<file path="src/rtl/wb_pkg.sv">
// Shared types and constants for the register-file writeback path.
package wb_pkg;

  localparam int XLEN       = 32;
  localparam int REG_ADDR_W = 5;

  typedef struct packed {
    logic [REG_ADDR_W-1:0] rd;
    logic [XLEN-1:0]       data;
  } wb_entry_t;

  typedef enum logic [1:0] {
    WB_NONE,
    WB_ALU,
    WB_FIFO,
    WB_BYPASS
  } wb_src_e;

endpackage

</file>
<file path="src/rtl/wb_fifo.sv">
// Small first-word-fall-through FIFO holding load results awaiting an RF write slot.
module wb_fifo
  import wb_pkg::*;
#(
  parameter int DEPTH = 2
) (
  input  logic      clk_i,
  input  logic      reset_ni,
  input  logic      push,
  input  wb_entry_t push_entry,
  input  logic      pop,
  output logic      full,
  output logic      empty,
  output wb_entry_t head
);

  localparam int PW = (DEPTH > 1) ? $clog2(DEPTH) : 1;
  localparam int CW = $clog2(DEPTH + 1);

  wb_entry_t       mem_reg [DEPTH];
  logic [PW-1:0]   wr_ptr_reg, wr_ptr_next;
  logic [PW-1:0]   rd_ptr_reg, rd_ptr_next;
  logic [CW-1:0]   count_reg, count_next;
  logic            do_push, do_pop;

  function automatic logic [PW-1:0] ptr_inc(input logic [PW-1:0] p);
    return (p == PW'(DEPTH - 1)) ? '0 : p + 1'b1;
  endfunction

  assign full    = (count_reg == CW'(DEPTH));
  assign empty   = (count_reg == '0);
  assign head    = mem_reg[rd_ptr_reg];
  assign do_pop  = pop && !empty;
  assign do_push = push && (!full || do_pop);

  always_comb begin
    wr_ptr_next = do_push ? ptr_inc(wr_ptr_reg) : wr_ptr_reg;
    rd_ptr_next = do_pop  ? ptr_inc(rd_ptr_reg) : rd_ptr_reg;
    count_next  = count_reg;
    if (do_push && !do_pop)
      count_next = count_reg + 1'b1;
    else if (do_pop && !do_push)
      count_next = count_reg - 1'b1;
  end

  always_ff @(posedge clk_i or negedge reset_ni) begin
    if (!reset_ni) begin
      wr_ptr_reg <= '0;
      rd_ptr_reg <= '0;
      count_reg  <= '0;
    end else begin
      wr_ptr_reg <= wr_ptr_next;
      rd_ptr_reg <= rd_ptr_next;
      count_reg  <= count_next;
    end
  end

  // Storage needs no reset: occupancy alone decides what is valid.
  always_ff @(posedge clk_i) begin
    if (do_push)
      mem_reg[wr_ptr_reg] <= push_entry;
  end

endmodule

</file>
<file path="src/rtl/rf_writeback_arbiter.sv">
// Owns the RF write port: merges ALU results with buffered loads and tracks pending loads.
module rf_writeback_arbiter
  import wb_pkg::*;
#(
  parameter int DEPTH      = 2,
  parameter int STARVE_MAX = 4
) (
  input  logic                  clk_i,
  input  logic                  reset_ni,
  input  logic                  alu_valid_i,
  output logic                  alu_ready_o,
  input  logic [REG_ADDR_W-1:0] alu_rd_i,
  input  logic [XLEN-1:0]       alu_data_i,
  input  logic                  ld_valid_i,
  output logic                  ld_ready_o,
  input  logic [REG_ADDR_W-1:0] ld_rd_i,
  input  logic [XLEN-1:0]       ld_data_i,
  input  logic                  iss_valid_i,
  input  logic [REG_ADDR_W-1:0] iss_rd_i,
  output logic                  regwrite_o,
  output logic [REG_ADDR_W-1:0] rd_o,
  output logic [XLEN-1:0]       wd_o,
  output logic [XLEN-1:0]       busy_o
);

  localparam int SW = $clog2(STARVE_MAX + 1);

  logic                  fifo_full, fifo_empty;
  wb_entry_t             fifo_head;
  logic                  force_ld, ld_acc, ld_waiting;
  logic                  push, pop, load_wr;
  wb_src_e               win_src;
  wb_entry_t             win_entry;
  logic [SW-1:0]         starve_reg, starve_next;
  logic                  regwrite_reg;
  logic [REG_ADDR_W-1:0] rd_reg;
  logic [XLEN-1:0]       wd_reg;
  logic [XLEN-1:0]       busy_reg, busy_next;
  logic [XLEN-1:0]       set_mask, clr_mask;

  wb_fifo #(.DEPTH(DEPTH)) u_fifo (
    .clk_i      (clk_i),
    .reset_ni   (reset_ni),
    .push       (push),
    .push_entry ({ld_rd_i, ld_data_i}),
    .pop        (pop),
    .full       (fifo_full),
    .empty      (fifo_empty),
    .head       (fifo_head)
  );

  assign force_ld    = (starve_reg == SW'(STARVE_MAX)) && !fifo_empty;
  assign alu_ready_o = !force_ld;
  assign ld_ready_o  = !fifo_full;
  assign ld_acc      = ld_valid_i && ld_ready_o;

  always_comb begin
    win_src   = WB_NONE;
    win_entry = '0;
    if (alu_valid_i && !force_ld) begin
      win_src   = WB_ALU;
      win_entry = {alu_rd_i, alu_data_i};
    end else if (!fifo_empty) begin
      win_src   = WB_FIFO;
      win_entry = fifo_head;
    end else if (ld_acc) begin
      win_src   = WB_BYPASS;
      win_entry = {ld_rd_i, ld_data_i};
    end
  end

  assign push    = ld_acc && (win_src != WB_BYPASS);
  assign pop     = (win_src == WB_FIFO);
  assign load_wr = (win_src == WB_FIFO) || (win_src == WB_BYPASS);

  // A load arriving this cycle behind an ALU win already counts as waiting.
  assign ld_waiting = !fifo_empty || push;

  always_comb begin
    starve_next = starve_reg;
    if (pop || !ld_waiting)
      starve_next = '0;
    else if (win_src == WB_ALU && starve_reg != SW'(STARVE_MAX))
      starve_next = starve_reg + 1'b1;
  end

  assign set_mask[0] = 1'b0;
  assign clr_mask[0] = 1'b0;
  for (genvar gi = 1; gi < XLEN; gi++) begin : g_sb
    assign set_mask[gi] = iss_valid_i && (iss_rd_i == REG_ADDR_W'(gi));
    assign clr_mask[gi] = load_wr && (win_entry.rd == REG_ADDR_W'(gi));
  end

  // Set after clear so a re-issue in the same cycle keeps the register pending.
  assign busy_next = (busy_reg & ~clr_mask) | set_mask;

  always_ff @(posedge clk_i or negedge reset_ni) begin
    if (!reset_ni) begin
      starve_reg   <= '0;
      busy_reg     <= '0;
      regwrite_reg <= 1'b0;
      rd_reg       <= '0;
      wd_reg       <= '0;
    end else begin
      starve_reg <= starve_next;
      busy_reg   <= busy_next;
      if (win_src != WB_NONE) begin
        regwrite_reg <= (win_entry.rd != '0);
        rd_reg       <= win_entry.rd;
        wd_reg       <= win_entry.data;
      end else begin
        regwrite_reg <= 1'b0;
      end
    end
  end

  assign regwrite_o = regwrite_reg;
  assign rd_o       = rd_reg;
  assign wd_o       = wd_reg;
  assign busy_o     = busy_reg;

`ifndef SYNTHESIS
  always @(posedge clk_i) begin
    if (reset_ni && iss_valid_i && iss_rd_i != '0)
      assert (!busy_reg[iss_rd_i] || clr_mask[iss_rd_i]);
  end
`endif

endmodule

</file>
<file path="config.mk">
export PLATFORM = asap7
export DESIGN_NAME = rf_writeback_arbiter
export DESIGN_NICKNAME = d
export VERILOG_FILES = /design/src/rtl/wb_pkg.sv /design/src/rtl/wb_fifo.sv /design/src/rtl/rf_writeback_arbiter.sv
export SDC_FILE = /design/constraint.sdc
export NUM_CORES = 1
export LEC_CHECK = 0
export BUFFER_PORTS_ARGS = -buffer_cell BUFx3_ASAP7_75t_R
export CAP_MARGIN = 20
export CORE_ASPECT_RATIO = 0.9
export CORE_UTILIZATION = 55
export CORNER = TC
export DETAILED_ROUTE_END_ITERATION = 8
export GPL_ROUTABILITY_DRIVEN = 0
export PLACE_DENSITY = 0.78
export REMOVE_ABC_BUFFERS = 1
export SYNTH_ARGS = -nofsm -noshare
export SYNTH_HDL_FRONTEND = slang
export SYNTH_SLANG_ARGS = --single-unit
</file>
<file path="constraint.sdc">
# times in ps, capacitances in fF
create_clock -name clk_i -period 425 [get_ports clk_i]
set_input_delay 63.75 -clock clk_i [delete_from_list [all_inputs] [get_ports clk_i]]
set_output_delay 63.75 -clock clk_i [all_outputs]
set_load 3 [all_outputs]
</file>
==> impl_metrics.csv, run 1 <==
group,metric,value,unit
worst_setup_path,crit_path_end_kind,"register",
layout,fillers,1027,
layout,final_cell_mix,"BUFx3 (162), AO21x1 (121), INVx1 (116)",
status,outcome,"complete, no violations",
cts,clk_pin_slew,16,ps
run,maxCapViolations,0,
worst_setup_path,critical_path.max_fanout,24,
worst_setup_path,arrival,437,ps
routing,vias,8217,
global_routing,grt_overflow,0,
logic_synthesis,synth_area,109,sq um
routing,drc,0,
logic_synthesis,synth_largest_area_cell,"DFFASRHQNx1",
worst_setup_path,crit_top_cell,"NAND2x2",
global_routing,grt_first_pass_wirelength,3680,um
logic_synthesis,syn_avg_cell_area,0.132,sq um
global_routing,track_usage,11.1,%
power,leakage,102,nW
placement,placement.io_buffers,154,
cts,postCtsSetupRepairBufs,0,
sta,max_freq,2770,MHz
min_path,hold_class,"in -> reg",
sta,final-setup-viol-count,0,
power,power_switching,0.000875,W
sta,finalCritPeriodShare,85.0,%
floorplan,core_area,196,sq um
cts,max-clock-path-buffers,2,
layout,area_delta_synth_final,23.7,%
worst_setup_path,start_kind,"register",
cts,cts_max_level,4,
cts,ctsHoldBuffers,17,
floorplan,initial_utilization,55.8,%
sta,worstMarginPinSlew,134,ps
logic_synthesis,synth_seq_cells,150,
logic_synthesis,ys_warn_count,1,
logic_synthesis,synth.distinct_cells,36,
logic_synthesis,ys_seq_area_share,46.2,%
layout,antenna_cells,0,
floorplan,ios,156,
layout,largest_reg_flops,74,
routing,routed_via_density,6.93,
sta,slew_violations,0,
cts,worstSkewPairLatency,85,ps
floorplan,dieArea,259,sq um
floorplan,die-width,16.8,um
sta,hold_ws,7.51,ps
logic_synthesis,synth_top_area_share,26.4,%
logic_synthesis,synthTopCellsByArea,"DFFASRHQNx1 (26%), DFFHQNx1 (20%), AO21x1 (9.7%)",
placement,dpl.hpwl,1600,um
global_routing,grt_pass1_vias,7607,
routing,postRouteAntennaNets,0,
worst_setup_path,path_delay_family,"simple AND/OR/NAND/NOR gates",
sta,skew,5.05,ps
cts,cts_buffers,17,
layout,layout.nets,1158,
layout,drive_gt1_share,32.0,%
routing,drt_wl_total,2310,um
cts,cts_root_buf,"BUFx4",
sta,rsz0062_at_grt,"false",
power,max-vdd-ir-drop,0.00641,V
sta,post-route-min-period,361,ps
routing,drt_iter0_markers,185,
worst_setup_path,cp_num_buf_inv,2,
power,p_per_area,18400,nW/um^2
power,p_int,0.00161,W
logic_synthesis,syn_inst,826,
worst_setup_path,critical_path_class,"reg -> reg",
cts,cts_tree,"built",
layout,final_common_cell,"BUFx3",
power,seqPwrFrac,36.4,%
cts,cts_resized,0,
power,netSwitchingFraction,35.3,%
worst_setup_path,critPathMaxStageDelay,82,ps
sta,tns,0,ps
worst_setup_path,path_cells,"NAND2x2 -> AND4x2 -> INVx3 -> NAND2x2 -> BUFx6f -> AND3x1 -> AND4x1 -> OAI22x1",
worst_setup_path,cp_slowest_cell,"DFFASRHQNx1",
cts,cts.sinks,150,
power,power_frac_clock,16.9,%
floorplan,num_rows,49,
routing,routedWlPerCell,1.95,um
floorplan,die_y,15.4,um
power,p_comb_share,46.7,%
routing,drt_pass1_iterations,4,
global_routing,grt_max_degree,77,
sta,slew_headroom,58.1,%
sta,final_hold_viol_count,0,
worst_setup_path,critPathRequiredTime,501,ps
[kinds of logic (layout without fill, tap and decap cells)]
| family | count (synthesis) | in the layout | share of synthesized area [%] |
|---|---|---|---|
| AND/OR/NAND/NOR | 258 | 258 | 21.4 |
| AO/OA/AOI/OAI | 239 | 239 | 22.9 |
| buffers and inverters | 171 | 357 | 8.54 |
| other | 2 | 77 | 0.0801 |
| flip-flops | 150 | 150 | 46.2 |
| XOR/XNOR | 6 | 6 | 0.882 |
[worst paths after layout]
kind	slack (ps)	endpoint	cells past startpoint	startpoint
max in group asynchronous	342	wd_o[8]$_DFFE_PN0P_	5	reset_ni
min reg2reg	57	busy_o[17]$_DFF_PN0_	1	busy_o[17]$_DFF_PN0_
max reg2reg	64	busy_o[11]$_DFF_PN0_	8	u_fifo.count_reg[1]$_DFFE_PN0P_
min	8	busy_o[17]$_DFF_PN0_	3	iss_rd_i[2]
max	64	busy_o[11]$_DFF_PN0_	8	u_fifo.count_reg[1]$_DFFE_PN0P_
min in group asynchronous	19	busy_o[3]$_DFF_PN0_	4	reset_ni
[per-layer routing]
metal / track usage (%) / wire [um]
M7: 0 / 0
M6: 0 / 0
M5: 3.68 / 91
M4: 3.37 / 270
M3: 20.8 / 1080
M2: 26.5 / 871
[layout make-up]
type,instances,area (sq um),share of cell area (%)
tap,98,2.86,2.12
sequential,150,50.4,37.3
multi-input combinational,503,49.4,36.5
tie,77,3.37,2.49
inverter,117,5.15,3.81
clock inverter,8,0.671,0.497
timing repair buffer,208,18.3,13.6
clock buffer,24,4.96,3.67
[synthesized netlist by cell type]
library cell  number
AND2x2             5
INVx3              1
AND4x2             2
DFFHQNx1          74
OAI22x1           22
BUFx12f            1
AND4x1            13
NOR2x1            77
AND5x1             4
OA211x2           36
NAND2x2            3
AOI22x1            2
AOI21x1            1
AND2x4             2
OAI21x1           13
BUFx3              3
NAND2x1           40
OR5x1              1
AOI211x1           1
AO221x2            3
BUFx2             50
AND3x1            54
AO211x2            2
OR2x2             10
AO21x1           121
OR4x1              1
XNOR2x2            6
NOR3x1             1
TIELOx1            1
OA21x2            37
AOI221x1           1
DFFASRHQNx1       76
OR3x1             44
INVx1            116
TIEHIx1            1
OR2x4              1
[tightest hold or removal path, cell delays in order]
cell and delay (ps):
BUFx3 17, OR3x1 18, OAI21x1 8
[per-stage QoR]
step	std cells	utilization [%]	instance area (sq um)	total power [W]	setup WS, ps
2_1_floorplan	847	-	108	0.00181	-100
3_3_place_gp	1111	64.3	126	0.00205	77.7
3_5_place_dp	1111	64.3	126	0.00206	71.0
4_1_cts	1160	67.8	133	0.00248	65.3
5_1_grt	1185	69.0	135	0.00257	50.5
6_report	1185	69.0	135	0.00248	63.9
[power groups by stage]
stage	combinational [W]	sequential, W	clock (W)
after CTS	0.00116	0.000904	0.000421
after global routing	0.00122	0.000915	0.000434
final	0.00116	0.000903	0.000418
after global placement	0.00114	0.000914	0
after detailed placement	0.00115	0.000915	0
after floorplan	0.000879	0.000926	0
Note: power is estimated with default switching activity, not from simulation.
==> run 2, diff against run 1 <==
--- a/config.mk
+++ b/config.mk
@@ -8,11 +8,11 @@
 export BUFFER_PORTS_ARGS = -buffer_cell BUFx3_ASAP7_75t_R
 export CAP_MARGIN = 20
 export CORE_ASPECT_RATIO = 0.9
-export CORE_UTILIZATION = 55
+export CORE_UTILIZATION = 51
 export CORNER = TC
 export DETAILED_ROUTE_END_ITERATION = 8
 export GPL_ROUTABILITY_DRIVEN = 0
-export PLACE_DENSITY = 0.78
+export PLACE_DENSITY = 0.76
 export REMOVE_ABC_BUFFERS = 1
 export SYNTH_ARGS = -nofsm -noshare
 export SYNTH_HDL_FRONTEND = slang
==> constraint.sdc (replaced) <==
# times in ps, capacitances in fF
create_clock -name clk_i -period 320 [get_ports clk_i]
set_input_delay 48 -clock clk_i [delete_from_list [all_inputs] [get_ports clk_i]]
set_output_delay 48 -clock clk_i [all_outputs]
set_load 3 [all_outputs]
==> run 2 against run 1 <==
Effect of this change:
- routed wire length is 2.3% higher
- largest power group unchanged
- first-iteration DRC count is 6.5% lower
- utilization is 3.6 points lower
- sequential share of layout area is 0.93 points lower
- critical path depth is 1 higher
- sequential power is 33% higher
- combinational power is 37% higher
- setup slack worse by 60 ps
- die area is 6.8% higher
- maximum frequency is 14% higher
- register-to-register slack worse by 60 ps
==> impl_metrics.csv, run 2 (same netlist as run 1, synthesis figures left out) <==
group,metric,value,unit
global_routing,grt_first_pass_wirelength,3700,um
placement,placement.io_buffers,154,
worst_setup_path,r2r_slack,4,ps
floorplan,die-width,17.4,um
routing,wl_m3,1070,um
layout,stdcell_area,139,sq um
routing,drc,0,
cts,cts_max_level,4,
cts,cts_root_buf,"BUFx4",
global_routing,m3_usage,18.9,%
global_routing,use_m4,3.11,%
worst_setup_path,rr_startpoint,"u_fifo.count_reg[1]$_DFFE_PN0P_",
routing,routed_via_density,6.93,
sta,skew,5.30,ps
sta,rsz0062_at_grt,"true",
min_path,hold_end,"wd_o[21]$_DFFE_PN0P_",
cts,cts.sinks,150,
layout,final_util,65.4,%
cts,clk_pin_slew,16,ps
power,seqPwrFrac,36.1,%
worst_setup_path,reg2reg_depth,9,
sta,max_freq,3170,MHz
placement,dpl.hpwl,1620,um
sta,slew_violations,0,
sta,final-setup-viol-count,0,
global_routing,m2_usage,25.7,%
cts,cts_buffers,17,
worst_setup_path,critical_path_class,"reg -> reg",
worst_setup_path,crit_path_end_kind,"register",
min_path,holdPathStages,3,
worst_setup_path,arrival,391,ps
routing,wl_m2,915,um
worst_setup_path,start_kind,"register",
global_routing,grt_overflow,0,
min_path,hold_start,"alu_data_i[21]",
floorplan,dieArea,277,sq um
layout,multi_input_area,50.0,sq um
worst_setup_path,critical_path.max_fanout,8,
routing,drt_iter0_markers,173,
power,p_per_area,23900,nW/um^2
placement,dp_slack,14.3,ps
floorplan,ios,156,
routing,vias,8520,
power,leakage,106,nW
power,p_total,0.00331,W
global_routing,track_usage,10.3,%
floorplan,num_rows,51,
layout,antenna_cells,0,
global_routing,grt_pass1_vias,7612,
routing,wl_m4,288,um
sta,slew_headroom,60.4,%
layout,final_cell_mix,"BUFx3 (169), AO21x1 (121), INVx1 (116)",
power,max-vdd-ir-drop,0.00795,V
run,maxCapViolations,0,
routing,postRouteAntennaNets,0,
routing,routedWlPerCell,1.92,um
layout,drive_gt1_share,34.7,%
status,outcome,"complete, no violations",
global_routing,busiest_layer,"M2",
power,netSwitchingFraction,35.2,%
layout,layout.nets,1199,
sta,worstMarginPinSlew,127,ps
power,p_int,0.00215,W
floorplan,die_y,15.9,um
cts,max-clock-path-buffers,2,
sta,setup_slack,4.10,ps
layout,fillers,1163,
layout,largest_reg_flops,74,
min_path,hold_class,"in -> reg",
routing,drt_pass1_iterations,4,
cts,cts_tree,"built",
cts,worstSkewPairLatency,83,ps
global_routing,grt_max_degree,75,
layout,final_common_cell,"BUFx3",
placement,dpl-instance-area,127,sq um
worst_setup_path,r2r-end,"busy_o[24]$_DFF_PN0_",
sta,finalCritPeriodShare,98.7,%
power,power_frac_clock,15.8,%
sta,post-route-min-period,316,ps
power,p_comb_share,48.1,%
floorplan,initial_utilization,51.5,%
power,power_switching,0.00116,W
layout,area_delta_synth_final,26.9,%
sta,final_hold_viol_count,0,
layout,regArea,50.4,sq um
floorplan,core_area,212,sq um
routing,drt_wl_total,2370,um
worst_setup_path,critPathRequiredTime,395,ps
==> run 2: changes by cell type in the layout (fill, tap and decap cells not counted), sizes merged <==
| cell | change |
|---|---|
| BUF | +42 |
| INV | -3 |
| OA21 | +2 |
==> run 2: worst max path at each step <==
stage / cells past startpoint / to / slack [ps] / startpoint
after global placement: 7 / busy_o[25]$_DFF_PN0_ / 16 / u_fifo.count_reg[0]$_DFFE_PN0P_
after global routing: 9 / busy_o[24]$_DFF_PN0_ / -3 / u_fifo.count_reg[1]$_DFFE_PN0P_
after floorplan: 6 / busy_o[30]$_DFF_PN0_ / -205 / u_fifo.rd_ptr_reg$_DFFE_PN0P_
after detailed placement: 8 / wd_o[12]$_DFFE_PN0P_ / 14 / u_fifo.count_reg[1]$_DFFE_PN0P_
final: 9 / busy_o[24]$_DFF_PN0_ / 4 / u_fifo.count_reg[1]$_DFFE_PN0P_
after CTS: 5 / alu_ready_o / 0.7 / u_fifo.count_reg[0]$_DFFE_PN0P_
==> run 2: final cells by class <==
type | instances | area share [%]
sequential | 150 | 36.4
clock inverter | 5 | 0.284
tie | 77 | 2.43
clock buffer | 27 | 3.48
timing repair buffer | 247 | 15.5
multi-input combinational | 505 | 36.1
inverter | 117 | 3.72
tap | 102 | 2.15
==> run 2: power by group through the flow <==
stage          combinational [W]  clock [W]  sequential, W
3_3_place_gp             0.00154          0        0.00121
6_report                 0.00159   0.000522        0.00120
5_1_grt                  0.00167   0.000543        0.00121
3_5_place_dp             0.00155          0        0.00121
4_1_cts                  0.00157   0.000525        0.00120
2_1_floorplan            0.00117          0        0.00123
==> run 2: what timing repair did <==
action                                 in CTS  in global routing
endpoints found under the hold margin     118                 24
pin swaps                                   1                 11
cloned                                      0                  2
setup endpoints to repair                   1                 20
resized for setup                           0                  8
setup buffers                               3                  4
hold buffers                               44                 23
==> run 2: through the flow <==
stage / instances / hold WS [ps] / setup TNS, ps
final: 1230 / 3.56 / 0
after detailed placement: 1122 / 56.9 / 0
after CTS: 1201 / 0.548 / 0
after global routing: 1230 / -0.128 / -12.1
after floorplan: 847 / 26.8 / -20936
after global placement: 1122 / 56.5 / 0
==> run 2: layer usage <==
| metal | vias to the layer above | share of wire [%] |
|---|---|---|
| M1 | 3277 | - |
| M2 | 4538 | 39 |
| M3 | 603 | 45 |
| M4 | 102 | 12 |
| M5 | 0 | 4.0 |
| M6 | 0 | 0 |
| M7 | - | 0 |
==> run 2: worst max-delay path, stage by stage, from the launching register on <==
cell	delay [ps]
DFFASRHQNx1	69
NAND2x2	20
AND4x2	41
INVx3	11
BUFx6f	19
AO221x2	44
BUFx6f	23
NAND2x2	20
AND5x2	47
OAI22x1	12
